**config.mk**
```make
export PLATFORM = ihp-sg13g2
export DESIGN_NAME = elastic_mem_responder
export DESIGN_NICKNAME = d
export VERILOG_FILES = /design/src/rtl/elastic_mem_responder.sv
export SDC_FILE = /design/constraint.sdc
export NUM_CORES = 2
export LEC_CHECK = 0
export ABC_CLOCK_PERIOD_IN_PS = 2000
export BUFFER_PORTS_ARGS = -buffer_cell sg13g2_buf_2
export CAP_MARGIN = 0
export CORE_ASPECT_RATIO = 0.8
export CORE_MARGIN = 20
export CORE_UTILIZATION = 59
export DETAILED_ROUTE_END_ITERATION = 10
export GPL_ROUTABILITY_DRIVEN = 1
export PLACE_DENSITY = 0.82
export SLEW_MARGIN = 40
export SYNTH_ARGS = -nofsm -noshare
export SYNTH_HDL_FRONTEND = slang
export SYNTH_SLANG_ARGS = --single-unit
```
**constraint.sdc**
```tcl
create_clock -name clk -period 2 [get_ports clk]
set_clock_uncertainty 0.2 [all_clocks]
set_input_delay 0.1 -clock clk [delete_from_list [all_inputs] [get_ports clk]]
set_output_delay 0.1 -clock clk [all_outputs]
set_load 0.05 [all_outputs]
```
**src/rtl/elastic_mem_responder.sv**
```systemverilog
// elastic_mem_responder: single-port RAM behind a valid/stop request channel.
// Each accepted request yields one response token, queued in a 2-entry FIFO
// (main = head, aux = second) that drives the valid/stop response channel.
module elastic_mem_responder #(
    parameter int WIDTH   = 8,
    parameter int ADRBITS = 8
) (
    input  logic               clk,
    input  logic               reset,
    input  logic [ADRBITS-1:0] adr,
    input  logic [WIDTH-1:0]   writedata,
    input  logic               memread,
    input  logic               memwrite,
    input  logic               VY,
    output logic               SY,
    output logic [WIDTH-1:0]   memdata,
    output logic               VX,
    input  logic               SX
);

    localparam int DEPTH = 1 << ADRBITS;

    logic [WIDTH-1:0] ram_q [0:DEPTH-1];

    logic [1:0]       count_q, count_d;
    logic [WIDTH-1:0] main_q, main_d;
    logic [WIDTH-1:0] aux_q, aux_d;

    logic             accept;
    logic             pop;
    logic [WIDTH-1:0] rdata;

    // Stop and valid are decoded purely from the registered occupancy.
    assign SY      = (count_q == 2'd2);
    assign VX      = (count_q != 2'd0);
    assign memdata = VX ? main_q : '0;

    // Reset blocks acceptance so neither a write nor a response can sneak in.
    assign accept = VY && !SY && !reset;
    assign pop    = VX && !SX;

    // Read data is taken before the edge, so a read+write returns the old word.
    assign rdata  = memread ? ram_q[adr] : '0;

    // FIFO next-state: append at the tail, advance head on a response transfer.
    always_comb begin
        count_d = count_q;
        main_d  = main_q;
        aux_d   = aux_q;
        case ({accept, pop})
            2'b10: begin
                count_d = count_q + 2'd1;
                if (count_q == 2'd0) main_d = rdata;
                else                 aux_d  = rdata;
            end
            2'b01: begin
                count_d = count_q - 2'd1;
                main_d  = aux_q;
            end
            2'b11: begin
                // Only reachable at count=1 (accept needs count<2): the head
                // leaves and the new entry becomes the head.
                main_d = rdata;
            end
            default: ;
        endcase
    end

    // FIFO state registers; reset discards any pending responses.
    always_ff @(posedge clk) begin
        if (reset) begin
            count_q <= 2'd0;
            main_q  <= '0;
            aux_q   <= '0;
        end else begin
            count_q <= count_d;
            main_q  <= main_d;
            aux_q   <= aux_d;
        end
    end

    // RAM write port; contents survive reset.
    always_ff @(posedge clk) begin
        if (accept && memwrite) ram_q[adr] <= writedata;
    end

endmodule

```
# --- Yosys cells after proc, flatten, opt, wreduce, memory -nomap -nowiden ---
# Memory sizes are Yosys's and may differ from the RTL's.
# Index checks and enable logic that the tools add are counted.
word_totals:
  output_inout_bits: 10
  mem_bits_rw: 2048
  reg_bits: 18
  n_memories: 1
  word_cells: 32
  inputBits: 22
op_classes:
  n_reduce_logical: 13
  eq_ne: 5
  n_mux: 7
  n_bitwise: 1
  addsub: 2
memory_table:
  columns: ["name", "depth", "width", "read_ports", "rd_clocked_by_memory_dff", "write_ports", "line_no", "source"]
  rows:
  - ["ram_q", 256, 8, 1, 0, 1, "23", "logic [WIDTH-1:0] ram_q [0:DEPTH-1];"]
op_table:
  columns: ["operator", "count"]
  rows:
  - ["8-bit two-way mux", 3]
  - ["8-bit one-hot mux with 3 select lines", 1]
  - ["2-bit == test (second input constant)", 3]
  - ["1-bit logical AND", 4]
  - ["2-bit one-hot mux with 2 select lines", 1]
  - ["2-bit AND reduction", 2]
  - ["2-bit nonzero test", 2]
  - ["1-bit zero test", 3]
  - ["3-bit nonzero test", 1]
  - ["2-bit by 1-bit adder with 2-bit output (second input constant)", 1]
  - ["2-bit by 1-bit == test with 1-bit output (second input constant)", 1]
  - ["2-bit zero test", 1]
  - ["1-bit two-way mux", 2]
  - ["2-bit inequality test (second input constant)", 1]
  - ["2-bit by 1-bit subtractor with 2-bit output (second input constant)", 1]
  - ["1-bit NOT", 1]

# --- Longest topological paths before layout ---
logic_depth:
  word_depth: 7
  mapped_depth: 13
  mapped_depth_nobuf: 8

# --- Worst setup path after synthesis ---
# OpenSTA, ideal clock, no wires.
synth_timing:
  kind: "register to register"
  startpoint: "register count_q[1]"
  endpoint: "memory ram_q[134][0]"
  setup_ps: 119
  t_required_ps: 1681
  stages_incl_launch_ff: 14
  path_slack_ps: 95
  n_path_buf: 7
  arrival_time_ps: 1585
  synth_period_minus_slack_ps: 1905
  cell_sequence: "dfrbpq_1 > buf_4 > nor2b_1 > nor2b_2 > buf_8 > and2_1 > buf_8 > buf_8 > nand2_1 > buf_4 > buf_8 > nor2_2 > buf_4 > mux2_1"
synth_via:
  elab_chain_cells: 7
synth_lines:
  columns: ["item", "line_no", "source"]
  rows:
  - ["start, declared", "25", "logic [1:0] count_q, count_d;"]
  - ["start signal, assigned", "76", "count_q <= count_d;"]
  - ["2-bit == test", "34", "assign SY = (count_q == 2'd2);"]
  - ["net SY", "15", "output logic SY,"]
  - ["1-bit zero test", "39", "assign accept = VY && !SY && !reset;"]
  - ["1-bit logical AND (2 in series)", "39", null]
  - ["1-bit logical AND", "84", "if (accept && memwrite) ram_q[adr] <= writedata;"]
  - ["1-bit two-way mux", "84", null]
  - ["1-bit two-way mux (implied by the code)", "84", null]
  - ["end, declared", "23", null]
# The timed path passes the listed nets, and every way through them passes these cells.

# --- Worst setup path in the final report ---
layout_timing:
  startpoint: "input port adr[4]"
  endpoint: "register aux_q[3]"
layout_via:
  elab_chain_cells: 2
layout_lines:
  columns: ["item", "line_no", "source"]
  rows:
  - ["start, declared", "10", "input logic [ADRBITS-1:0] adr,"]
  - ["memory 256 x 8 bit", null, null]
  - ["8-bit two-way mux", "43", "assign rdata = memread ? ram_q[adr] : '0;"]
  - ["end signal, assigned", "78", "aux_q <= aux_d;"]
  - ["end, declared", "27", "logic [WIDTH-1:0] aux_q, aux_d;"]
# Every way passes these cells.
# A chain may end at the register's enable or synchronous reset.

==> results.md <==
* Top Metal Used: Metal5
* Unrepaired setup endpoints after global routing: yes
* Placed insts at 9445
* Compound-gate portion of the synthesized area at 0.01697
* Nets at 9829
* Critical path data required time at 2120 ps
* Crit end category: flip-flop
* P_leak at 6943 nW
* Via density at 6.479
* CTS tree: done
* Max stage delay on crit path at 490 ps
* CP max FO at 7
* Largest cells by area after synthesis: dfrbpq_1, mux2_1, mux4_1
* Yosys reg bits at 2066
* Overall global routing resource usage at 0.1468
* Pre-antenna DRT Iters at 5
* Final WL at 414100 um
* Final worst slack at -159.4 ps
* Power Density at 454.1 nW/um^2
* Via Count at 63600
* Fmax at 463.1 MHz
* Die area at 350500 um^2
* Max-fanout violation count at 1
* Metal3 WL at 195300 um
* H-tree Lvls at 6
* # setup viols final at 7
* Crit path buf inv count at 6
* Root buf cell: buf_16
* Max Slew Vio Count at 0
* PortBufs at 31
* # Taps at 0
* Proportion of layout cells with a drive suffix above 1 at 0.1354
* Synth cell count leaders: mux2_1, dfrbpq_1, mux4_1
* Clock-pin slew on the worst setup and hold paths at 30 ps
* DR WL/cell at 42.18 um
* Tightest Pin Transition at 523.9 ps
* Largest family of logic cells by synthesized area: multiplexers
* Ports at 32
* Final Critical Period at 2159 ps
* Critical path type: in -> reg
* First-pass GRT wire length at 588000 um
* HPWL after DPL at 310700 um
* Clock sinks at 2066
* Share of the synthesized area in the top cell type at 0.5635
* CP max stage cell: dlygate4sd3_1
* Mapped Area at 179600 um^2
* Maximum buffer depth of the clock tree at 4
* Final Instance Area at 220800 um^2
* GRT overflow at 0
* Worst hold slack at 91.56 ps
* CP Depth at 13
* Routability cong. at 0.5612
* Mux cell area share after synthesis at 0.3209
* Slew headroom at 0.7911
* Yosys warns at 1
* Placed Area at 204500 um^2
* CP arrival at 2280 ps
* Count of cell types in the netlist at 37
* Core Util, Final at 0.7347
* Total CTS buffers at 340
* Finished Layout Cells at 9816
* Area Overhead vs Synth at 22.93%
* Overall Power at 100.3 mW
* Initial antenna violation count at 0
* Initial Utilization at 0.5977
* Insertion delay to the later sink of the worst-skew pair at 460 ps
* Post-route ant nets at 0
* Final hold viol count at 0
* CP delay by family, top: buffers and inverters
* Count leader, synth: mux2_1
* Max Cap Viol at 0
* Xor and xnor area share after synthesis at 0
* Ys flop type: dfrbpq_1
* R2R cell count at 10
* First DRT Iteration DRCs at 4159
* Synth Area per Inst at 26.97 um^2
* Area of the core at 300500 um^2
* Peak VDD IR at 0.009011 V
* Largest net degree at the start of global routing at 17
* Simple-Gate Fraction of Synth Area at 0.03964
* Yosys top cell by area: dfrbpq_1
* Metal4 WL at 18970 um
* Syn Inst Count at 6661
* FP Rows at 129
* Hold path depth at 2
* Metal2 wire length at 196800 um
* Die height at 533.5 um
* Worst Hold Class: reg -> reg
* Vias in the first global route at 67030
* Worst-path cell chain: buf_2 > dlygate4sd3_1 > buf_8 > buf_1 > nor4_1 > buf_2 > a22oi_1 > o21ai_1 > nor4_2 > buf_2 > o21ai_1 > a21oi_2 > o21ai_1
* Die width at 656.9 um
* DR DRC count at 0
* Outcome: finished, violations left
* Final Cycle Share at 1.080
* Worst setup SP type: input port
* Sequential area share after synthesis at 0.5635
* Failing checks: fanout limit, setup timing
report_power, final:
| part | switching, mW | total, mW | internal (mW) |
|---|---|---|---|
| logic | 2.51 | 4.72 | 2.21 |
| registers | 0.241 | 57.1 | 56.8 |
| clock network | 13.0 | 38.5 | 25.5 |
worst paths after layout:
path | from | end | slack, ps
hold reg to reg | aux_q[1]$_SDFFE_PP0P_ | aux_q[1]$_SDFFE_PP0P_ | 90
setup reg to reg | ram_q[165][3]$_DFFE_PP_ | aux_q[3]$_SDFFE_PP0P_ | -40
hold / removal | aux_q[1]$_SDFFE_PP0P_ | aux_q[1]$_SDFFE_PP0P_ | 90
setup / recovery | adr[4] | aux_q[3]$_SDFFE_PP0P_ | -160
worst reg2reg max path, delay by kind of cell, from the launching register on:
kind,cells,stage delay [ps]
AOI/OAI and AO/OA,4,420
muxes,2,360
buffers and inverters,2,280
DFF,1,180
and+or+nand+nor,2,470
cell families (layout without fill, tap and decap cells):
family	count (synthesis)	count (layout)
flip-flops	2066	2066
AO/OA/AOI/OAI	288	288
multiplexers	2654	2654
buffers and inverters	832	1921
other	1	2067
AND/OR/NAND/NOR	820	820
timing repair:
item | 4_1_cts | 5_1_grt
setup endpoints to repair | 6 | 141
setup buffers | 0 | 2
hold endpoints to repair | 325 | 0
hold buffers | 19 | 0
pin swaps | 5 | 20
gates resized for setup | 7 | 26
cells in the final DEF (no fill, tap or decap), types with 4 or more instances in the layout:
cell / instances
buf_1: 639
and3_1: 10
nor4_1: 11
buf_2: 285
a21o_1: 16
o21ai_1: 97
dfrbpq_1: 2064
mux4_1: 475
a22oi_1: 93
buf_4: 192
a221oi_1: 38
dlygate4sd3_1: 19
nor3_1: 24
a21oi_1: 43
mux2_1: 2179
nor2b_2: 4
and2_1: 21
inv_1: 13
nor2_2: 50
nand4_1: 31
nand3_1: 116
nor2_1: 278
nand2_2: 9
and4_1: 10
nor4_2: 8
nand3b_1: 5
tiehi: 2066
nand2_1: 112
or2_1: 13
buf_8: 396
nor2b_1: 22
buf_16: 374
nor3_2: 4
nand2b_1: 87
per-layer routing:
metal,vias to the layer above,GRT usage
Metal1,30650,-
Metal2,30550,0.3256
Metal3,2262,0.2549
Metal4,133,0.009603
Metal5,-,0.003082
area by class of cell:
type,instances,area (um^2)
antenna,1,5.443
clock buffer,350,15880
fill,10780,79720
inverter,16,92.53
multi-input combinational,3762,67880
sequential,2066,101200
tie,2066,14990
timing repair buffer,1555,20750
per-stage QoR:
step | setup TNS [ps] | setup slack [ps]
6_report | -503.9 | -159.4
5_1_grt | -172.2 | -88.04
4_1_cts | 0 | 1.872
3_5_place_dp | -411010 | -786.3
3_3_place_gp | -339950 | -645.9
2_1_floorplan | 0 | 95.46
registers in the layout, indices dropped and copies added (netlist names):
signal	count
ram_q	2048
count_q	2
main_q	8
aux_q	8
Note: power is estimated with default switching activity, not from simulation.
